$ cat config.mk
export PLATFORM = ihp-sg13g2
export DESIGN_NAME = data_mem_responder_flat
export DESIGN_NICKNAME = d
export VERILOG_FILES = /design/src/rtl/data_mem_responder_if.sv /design/src/rtl/data_mem_responder.sv /design/src/flat_wrapper.sv
export SDC_FILE = /design/constraint.sdc
export NUM_CORES = 2
export LEC_CHECK = 0
export ABC_CLOCK_PERIOD_IN_PS = 1800
export BUFFER_PORTS_ARGS = -buffer_cell sg13g2_buf_2
export CAP_MARGIN = 20
export CORE_AREA = 35 35 1230 1233
export CTS_CLUSTER_SIZE = 7
export DETAILED_ROUTE_END_ITERATION = 16
export DIE_AREA = 0 0 1265 1268
export MAX_ROUTING_LAYER = Metal4
export PLACE_DENSITY_LB_ADDON = 0.2
export SETUP_SLACK_MARGIN = 0.2
export SYNTH_ARGS = -nofsm -noshare
export SYNTH_HDL_FRONTEND = slang
export SYNTH_SLANG_ARGS = --single-unit
$ cat constraint.sdc
create_clock -name Clock -period 1.8 [get_ports Clock]
set_input_delay 0.09 -clock Clock [delete_from_list [all_inputs] [get_ports Clock]]
set_output_delay 0.09 -clock Clock [all_outputs]
set_load 0.01 [all_outputs]
$ cat src/rtl/data_mem_responder_if.sv
// data_mem_responder_if
//    Data-side memory handshake between the processor core (master) and
//    the data memory responder (slave).
//
//    Signals:
//       DataAddr   master -> slave  word address of the request
//       DataOut    master -> slave  store data
//       ReadData   master -> slave  load request
//       WriteData  master -> slave  store request (wins over ReadData)
//       DataIn     slave -> master  load data, registered
//       DataDone   slave -> master  high = no access pending / access complete
interface data_mem_responder_if #(
   parameter int WORD_SIZE = 16
) ();

   logic [WORD_SIZE-1:0] DataAddr;
   logic [WORD_SIZE-1:0] DataOut;
   logic                 ReadData;
   logic                 WriteData;
   logic [WORD_SIZE-1:0] DataIn;
   logic                 DataDone;

   modport master (
      output DataAddr, DataOut, ReadData, WriteData,
      input  DataIn, DataDone
   );

   modport slave (
      input  DataAddr, DataOut, ReadData, WriteData,
      output DataIn, DataDone
   );

endinterface

$ cat src/rtl/data_mem_responder.sv
// data_mem_responder
//    Single-port data RAM servicing the processor's load/store handshake.
//    One request is accepted at a time.  After acceptance DataDone stays
//    low for the wait states, then the access commits and DataDone
//    returns high with DataIn valid (for loads).  Both outputs come
//    straight from registers.
//
//    Parameters:
//       WORD_SIZE    data word width
//       ADDR_BITS    RAM index width, depth = 2**ADDR_BITS (upper address
//                    bits are ignored, so addresses alias modulo depth)
//       WAIT_CYCLES  fixed wait states per transaction (>= 0)
//
//    Ports:
//       Clock   rising-edge clock
//       ResetN  asynchronous active-low reset (RAM contents are kept)
//       bus     data_mem_responder_if.slave handshake
//
//    Build option:
//       DMEM_RAND_WAIT_EN  when defined, every accepted transaction adds
//                          0-3 extra wait states taken from bits [1:0] of
//                          an 8-bit Fibonacci LFSR (taps 8,6,5,4, seed
//                          8'hA5) that advances once per accepted request.
module data_mem_responder #(
   parameter int WORD_SIZE   = 16,
   parameter int ADDR_BITS   = 8,
   parameter int WAIT_CYCLES = 2
) (
   input  logic                 Clock,
   input  logic                 ResetN,
   data_mem_responder_if.slave  bus
);

   localparam int DEPTH = 2 ** ADDR_BITS;
   // Counter must hold WAIT_CYCLES plus up to 3 random extra states.
   localparam int CNT_W = $clog2(WAIT_CYCLES + 4);

   typedef enum logic [1:0] {
      ST_IDLE = 2'd0,
      ST_WAIT = 2'd1,
      ST_DONE = 2'd2
   } state_t;

   state_t                 state_reg, state_next;
   logic [CNT_W-1:0]       count_reg, count_next;
   logic [ADDR_BITS-1:0]   addr_reg, addr_next;
   logic [WORD_SIZE-1:0]   wdata_reg, wdata_next;
   logic                   write_reg, write_next;
   logic                   done_reg, done_next;
   logic [WORD_SIZE-1:0]   data_in_reg;

   logic [WORD_SIZE-1:0]   mem [DEPTH];

   logic                   request;
   logic                   accept;
   logic [CNT_W-1:0]       extra_wait;
   logic [CNT_W-1:0]       req_wait;
   logic                   commit;
   logic                   commit_write;
   logic [ADDR_BITS-1:0]   commit_addr;
   logic [WORD_SIZE-1:0]   commit_data;

   assign request  = bus.ReadData | bus.WriteData;
   // While stalled the processor keeps its request up; it must not be
   // taken as a second transaction.
   assign accept   = request && (state_reg != ST_WAIT);
   assign req_wait = CNT_W'(WAIT_CYCLES) + extra_wait;

`ifdef DMEM_RAND_WAIT_EN
   logic [7:0] lfsr_reg, lfsr_next;

   always_comb begin
      lfsr_next = lfsr_reg;
      if (accept) begin
         lfsr_next = {lfsr_reg[6:0],
                      lfsr_reg[7] ^ lfsr_reg[5] ^ lfsr_reg[4] ^ lfsr_reg[3]};
      end
   end

   always_ff @(posedge Clock or negedge ResetN) begin
      if (!ResetN) begin
         lfsr_reg <= 8'hA5;
      end else begin
         lfsr_reg <= lfsr_next;
      end
   end

   // The value present when the request is accepted sets its extra wait.
   assign extra_wait = CNT_W'(lfsr_reg[1:0]);
`else
   assign extra_wait = '0;
`endif

   // ---------------------------------------------------------------
   // State register (plus latched request and registered outputs)
   // ---------------------------------------------------------------
   always_ff @(posedge Clock or negedge ResetN) begin
      if (!ResetN) begin
         state_reg   <= ST_IDLE;
         count_reg   <= '0;
         addr_reg    <= '0;
         wdata_reg   <= '0;
         write_reg   <= 1'b0;
         done_reg    <= 1'b1;
         data_in_reg <= '0;
      end else begin
         state_reg <= state_next;
         count_reg <= count_next;
         addr_reg  <= addr_next;
         wdata_reg <= wdata_next;
         write_reg <= write_next;
         done_reg  <= done_next;
         if (commit && !commit_write) begin
            data_in_reg <= mem[commit_addr];
         end
      end
   end

   // RAM array: no reset.  A write still waiting when reset hits never
   // reaches commit, so it is dropped.
   always_ff @(posedge Clock) begin
      if (commit && commit_write && ResetN) begin
         mem[commit_addr] <= commit_data;
      end
   end

   // ---------------------------------------------------------------
   // Next-state logic
   // ---------------------------------------------------------------
   always_comb begin
      state_next = state_reg;
      count_next = count_reg;
      case (state_reg)
         ST_IDLE, ST_DONE: begin
            if (request) begin
               if (req_wait == '0) begin
                  state_next = ST_DONE;
                  count_next = '0;
               end else begin
                  state_next = ST_WAIT;
                  count_next = req_wait;
               end
            end else begin
               state_next = ST_IDLE;
               count_next = '0;
            end
         end
         ST_WAIT: begin
            if (count_reg <= CNT_W'(1)) begin
               state_next = ST_DONE;
               count_next = '0;
            end else begin
               count_next = count_reg - CNT_W'(1);
            end
         end
         default: begin
            state_next = ST_IDLE;
            count_next = '0;
         end
      endcase
   end

   // ---------------------------------------------------------------
   // Output / datapath control logic
   // ---------------------------------------------------------------
   always_comb begin
      addr_next    = addr_reg;
      wdata_next   = wdata_reg;
      write_next   = write_reg;
      commit       = 1'b0;
      commit_write = write_reg;
      commit_addr  = addr_reg;
      commit_data  = wdata_reg;

      if (accept) begin
         addr_next  = bus.DataAddr[ADDR_BITS-1:0];
         wdata_next = bus.DataOut;
         // Simultaneous load and store is serviced as a store.
         write_next = bus.WriteData;
      end

      if (state_reg == ST_WAIT) begin
         commit = (count_reg <= CNT_W'(1));
      end else if (accept && (req_wait == '0)) begin
         // Zero-wait access commits straight from the bus inputs.
         commit       = 1'b1;
         commit_write = bus.WriteData;
         commit_addr  = bus.DataAddr[ADDR_BITS-1:0];
         commit_data  = bus.DataOut;
      end

      // Registered so DataDone has no combinational path from the inputs.
      done_next = (state_next != ST_WAIT);
   end

   assign bus.DataIn   = data_in_reg;
   assign bus.DataDone = done_reg;

endmodule

$ cat src/flat_wrapper.sv
// flat-port wrapper written by rule: the top's interface ports become plain ports
module data_mem_responder_flat 
#(
   parameter int WORD_SIZE   = 16,
   parameter int ADDR_BITS   = 8,
   parameter int WAIT_CYCLES = 2
)
  (Clock, ResetN, bus_DataAddr, bus_DataOut, bus_ReadData, bus_WriteData, bus_DataIn, bus_DataDone);
  data_mem_responder_if #(.WORD_SIZE(WORD_SIZE)) bus_i ();
  input  logic Clock;
  input  logic ResetN;
  input wire logic [$bits(bus_i.DataAddr)-1:0] bus_DataAddr;
  input wire logic [$bits(bus_i.DataOut)-1:0] bus_DataOut;
  input wire logic [$bits(bus_i.ReadData)-1:0] bus_ReadData;
  input wire logic [$bits(bus_i.WriteData)-1:0] bus_WriteData;
  output wire logic [$bits(bus_i.DataIn)-1:0] bus_DataIn;
  output wire logic [$bits(bus_i.DataDone)-1:0] bus_DataDone;
  assign bus_i.DataAddr = bus_DataAddr;
  assign bus_i.DataOut = bus_DataOut;
  assign bus_i.ReadData = bus_ReadData;
  assign bus_i.WriteData = bus_WriteData;
  assign bus_DataIn = bus_i.DataIn;
  assign bus_DataDone = bus_i.DataDone;
  data_mem_responder #(.WORD_SIZE(WORD_SIZE), .ADDR_BITS(ADDR_BITS), .WAIT_CYCLES(WAIT_CYCLES)) u_core (.Clock(Clock), .ResetN(ResetN), .bus(bus_i));
endmodule
==> flow_metrics.env <==
export IMPL_status="finished, violations left"
export IMPL_violations="max-fanout violations, negative setup slack"
export IMPL_critical_path_max_fanout=8
export IMPL_finalNetCount=19100
export IMPL_num_vias=114000
export IMPL_worst_hold_path_type="flop to flop"
export IMPL_floorplan_io_pins=53
export IMPL_xor_and_xnor_area_share_after_synthesis_pct=0
export IMPL_row_count=316
export IMPL_power_per_cell_area_nw_per_um2=719
export IMPL_cts_htree_levels=7
export IMPL_rsz_0062_raised_after_global_routing="yes"
export IMPL_drv_max_cap_violation_count=0
export IMPL_vias_per_cell=5.95
export IMPL_clock_skew_ns=0.0696
export IMPL_grt_total_usage_pct=10.1
export IMPL_setup_viol=2896
export IMPL_synthesis_instances=12200
export IMPL_portBuffers=44
export IMPL_largest_register_ffs=4096
export IMPL_max_stage_delay_ns=0.49
export IMPL_max_freq_mhz=391
export IMPL_core_area_sq_um=1430000
export IMPL_layout_min_cycle_time_ns=2.56
export IMPL_dpl_cell_area_sq_um=414000
export IMPL_die_w_mm=1.27
export IMPL_finalSetupTns_ns=-189.36
export IMPL_slew_headroom_pct=71.6
export IMPL_crit_slowest_cell="sg13g2_a221oi_1"
export IMPL_placed_cells_incl_taps=18100
export IMPL_worst_slack_ns=-0.760
export IMPL_yosys_cell_count_top_type="sg13g2_mux2_1"
export IMPL_metal2Wirelength_mm=464
export IMPL_cts_sinks=4143
export IMPL_postRouteAntennaNets=0
export IMPL_drt_initial_drc_count=5008
export IMPL_synth_comb_area_leader="multiplexers"
export IMPL_path_cells="buf_1 > buf_8 > buf_2 > buf_4 > buf_8 > buf_4 > mux4_1 > o21ai_1 > buf_2 > a221oi_1 > a221oi_1 > buf_2 > and2_2 > a22oi_1"
export IMPL_well_tap_count=0
export IMPL_number_of_max_fanout_violations_in_the_final_report=9
export IMPL_timing_final_hold_violations=0
export IMPL_yosys_top_cells_count="4284 x sg13g2_mux2_1, 4143 x sg13g2_dfrbpq_1, 1080 x sg13g2_mux4_1"
export IMPL_worstPathRequired_ns=2.24
export IMPL_drt_drc_violations_left=0
export IMPL_worstSkewPairLatency_ns=0.63
export IMPL_clock_tree_from_tritoncts="done"
export IMPL_die_footprint_sq_um=1600000
export IMPL_synth_cell_types=37
export IMPL_syn_avg_cell_area_sq_um=29.2
export IMPL_yosys_top_cells_area="sg13g2_dfrbpq_1 57%, sg13g2_mux2_1 22%, sg13g2_mux4_1 12%"
export IMPL_post_synth_instance_area_sq_um=356000
export IMPL_nFillCells=88200
export IMPL_cts_reportedPaths_clkPinSlew_ns=0.02
export IMPL_final_period_utilization_pct=142
export IMPL_dpl_hpwl_mm=733
export IMPL_ys_warn_count=1
export IMPL_place_congestion=0.592
export IMPL_cp_buffers_inverters=8
export IMPL_metal3WireLength_mm=462
export IMPL_avgRoutedWirePerCell_um=49.0
export IMPL_yosys_area_share_simple_pct=1.74
export IMPL_syn_to_final_growth_pct=29.0
export IMPL_cts_made_buffers=789
export IMPL_max_slew_worst_pin_slew_ns=0.713
export IMPL_power_static_leakage_nw=64300
export IMPL_arrival_ns=3.00
export IMPL_drt_first_pass_iters=5
export IMPL_floorplan_initialDensity_pct=24.9
export IMPL_final_cell_area_sq_um=459000
export IMPL_number_of_antenna_violations_at_the_first_check_in_global_routing=50
export IMPL_final_cell_count_no_fill=19200
export IMPL_longest_clk_path_bufs=5
export IMPL_grt_first_pass_wirelength_mm=1270
export IMPL_synth_main_ff_cell="sg13g2_dfrbpq_1"
export IMPL_die_height_mm=1.27
export IMPL_drt_total_wl_mm=940
export IMPL_grt_pass1_vias=129000
export IMPL_critical_path_startpoint_type="flop"
export IMPL_number_of_pins_exceeding_their_max_slew_limit_in_the_final_report=0
export IMPL_ys_seq_elements=4143
export IMPL_synthesized_area_fraction_occupied_by_ao_oa_aoi_and_oai_cells_pct=1.39
export IMPL_synth_top_cell_area_share_pct=57.0
export IMPL_post_synth_top_area_cell="sg13g2_dfrbpq_1"
export IMPL_synth_sequential_area_ratio_pct=57.0
export IMPL_pwr_total_mw=330
export IMPL_share_of_synthesized_area_spent_on_multiplexers_pct=33.4
export IMPL_timing_setup_critical_path_class="flop to flop"
export IMPL_cp_common_cell="sg13g2_buf_2"
export IMPL_metal4_length_mm=13.8
export IMPL_critical_path_sink_type="flop"
export IMPL_worst_path_dominant_cell_family="buffers and inverters"
export IMPL_whs_ns=0.288
export IMPL_worst_ir_drop_vdd_mv=24.7
export IMPL_cts_root_buf="sg13g2_buf_16"
export IMPL_final_layout_size_suffix_gt1_share_pct=18.1
export IMPL_globalRoute_totalOverflow=0
export IMPL_grt_max_degree=17
through the flow:
step	util [%]	worst slack [ns]
6_report	32.2	-0.760
3_3_place_gp	29.0	-1.17
3_5_place_dp	29.0	-1.12
4_1_cts	32.0	-0.841
2_1_floorplan	-	0.213
5_1_grt	32.2	-0.960
area by class of cell:
class	instances	area [sq um]	share of cell area, %
Multi-Input combinational cell	6540	131000	28.5
Inverter	22	127	0.0277
Tie cell	4096	29700	6.48
Timing Repair Buffer	3521	57500	12.5
Antenna cell	22	120	0.0261
Sequential cell	4143	203000	44.2
Clock buffer	837	38000	8.27
Clock inverter	1	5.44	0.00119
cells in the final DEF (no fill, tap or decap), types with 33 or more instances in the layout:
cell type,instances
sg13g2_buf_16,1137
sg13g2_nor2b_1,62
sg13g2_a22oi_1,248
sg13g2_dlygate4sd3_1,58
sg13g2_nand2_1,181
sg13g2_nor2_1,52
sg13g2_a21oi_1,88
sg13g2_o21ai_1,84
sg13g2_dfrbpq_1,4140
sg13g2_nand2b_1,89
sg13g2_tiehi,4096
sg13g2_mux4_1,1080
sg13g2_mux2_1,4273
sg13g2_buf_1,1074
sg13g2_nand2_2,139
sg13g2_nand3_1,33
sg13g2_buf_8,899
sg13g2_buf_4,584
sg13g2_buf_2,606
power by group:
group	internal [mW]	switching, mW	total, mW
combinational	50.9	42.3	93.3
clock	67.6	32.5	100
sequential	134	2.81	137
worst paths after layout:
check / slack (ns) / depth (start not counted) / to / startpoint
setup / recovery: -0.76 / 14 / u_core.bus.DataIn[15] / u_core.addr_reg[0]
hold / removal: 0.29 / 1 / u_core.count_reg[0] / u_core.count_reg[0]
setup reg to reg: -0.76 / 14 / u_core.bus.DataIn[15] / u_core.addr_reg[0]
hold reg to reg: 0.29 / 1 / u_core.count_reg[0] / u_core.count_reg[0]
max in group asynchronous: 0.53 / 5 / u_core.addr_reg[0] / ResetN
min in group asynchronous: 0.48 / 3 / u_core.bus.DataDone / ResetN
routing by layer:
layer	GRT usage (%)	share of wire, %	vias up
Metal2	16.1	49	53700
Metal4	0.156	1.5	0
Metal5	-	0	-
Metal3	13.4	49	956
Metal1	-	-	59400
timing repair:
action,CTS,global route
setup buffers,88,62
gates resized for setup,271,249
hold endpoints to repair,29,3
gates cloned,0,0
endpoints found under the setup margin,4114,4120
hold buffers,55,3
pin swaps,71,92
kinds of logic (layout without fill, tap and decap cells):
kind of cell	Yosys count	count (layout)
flops	4143	4143
buf+inv	1494	4381
mux	5364	5364
other cells	1	4118
compound gates	477	477
simple gates	699	699
No activity file was read; power rests on OpenSTA's default activity.
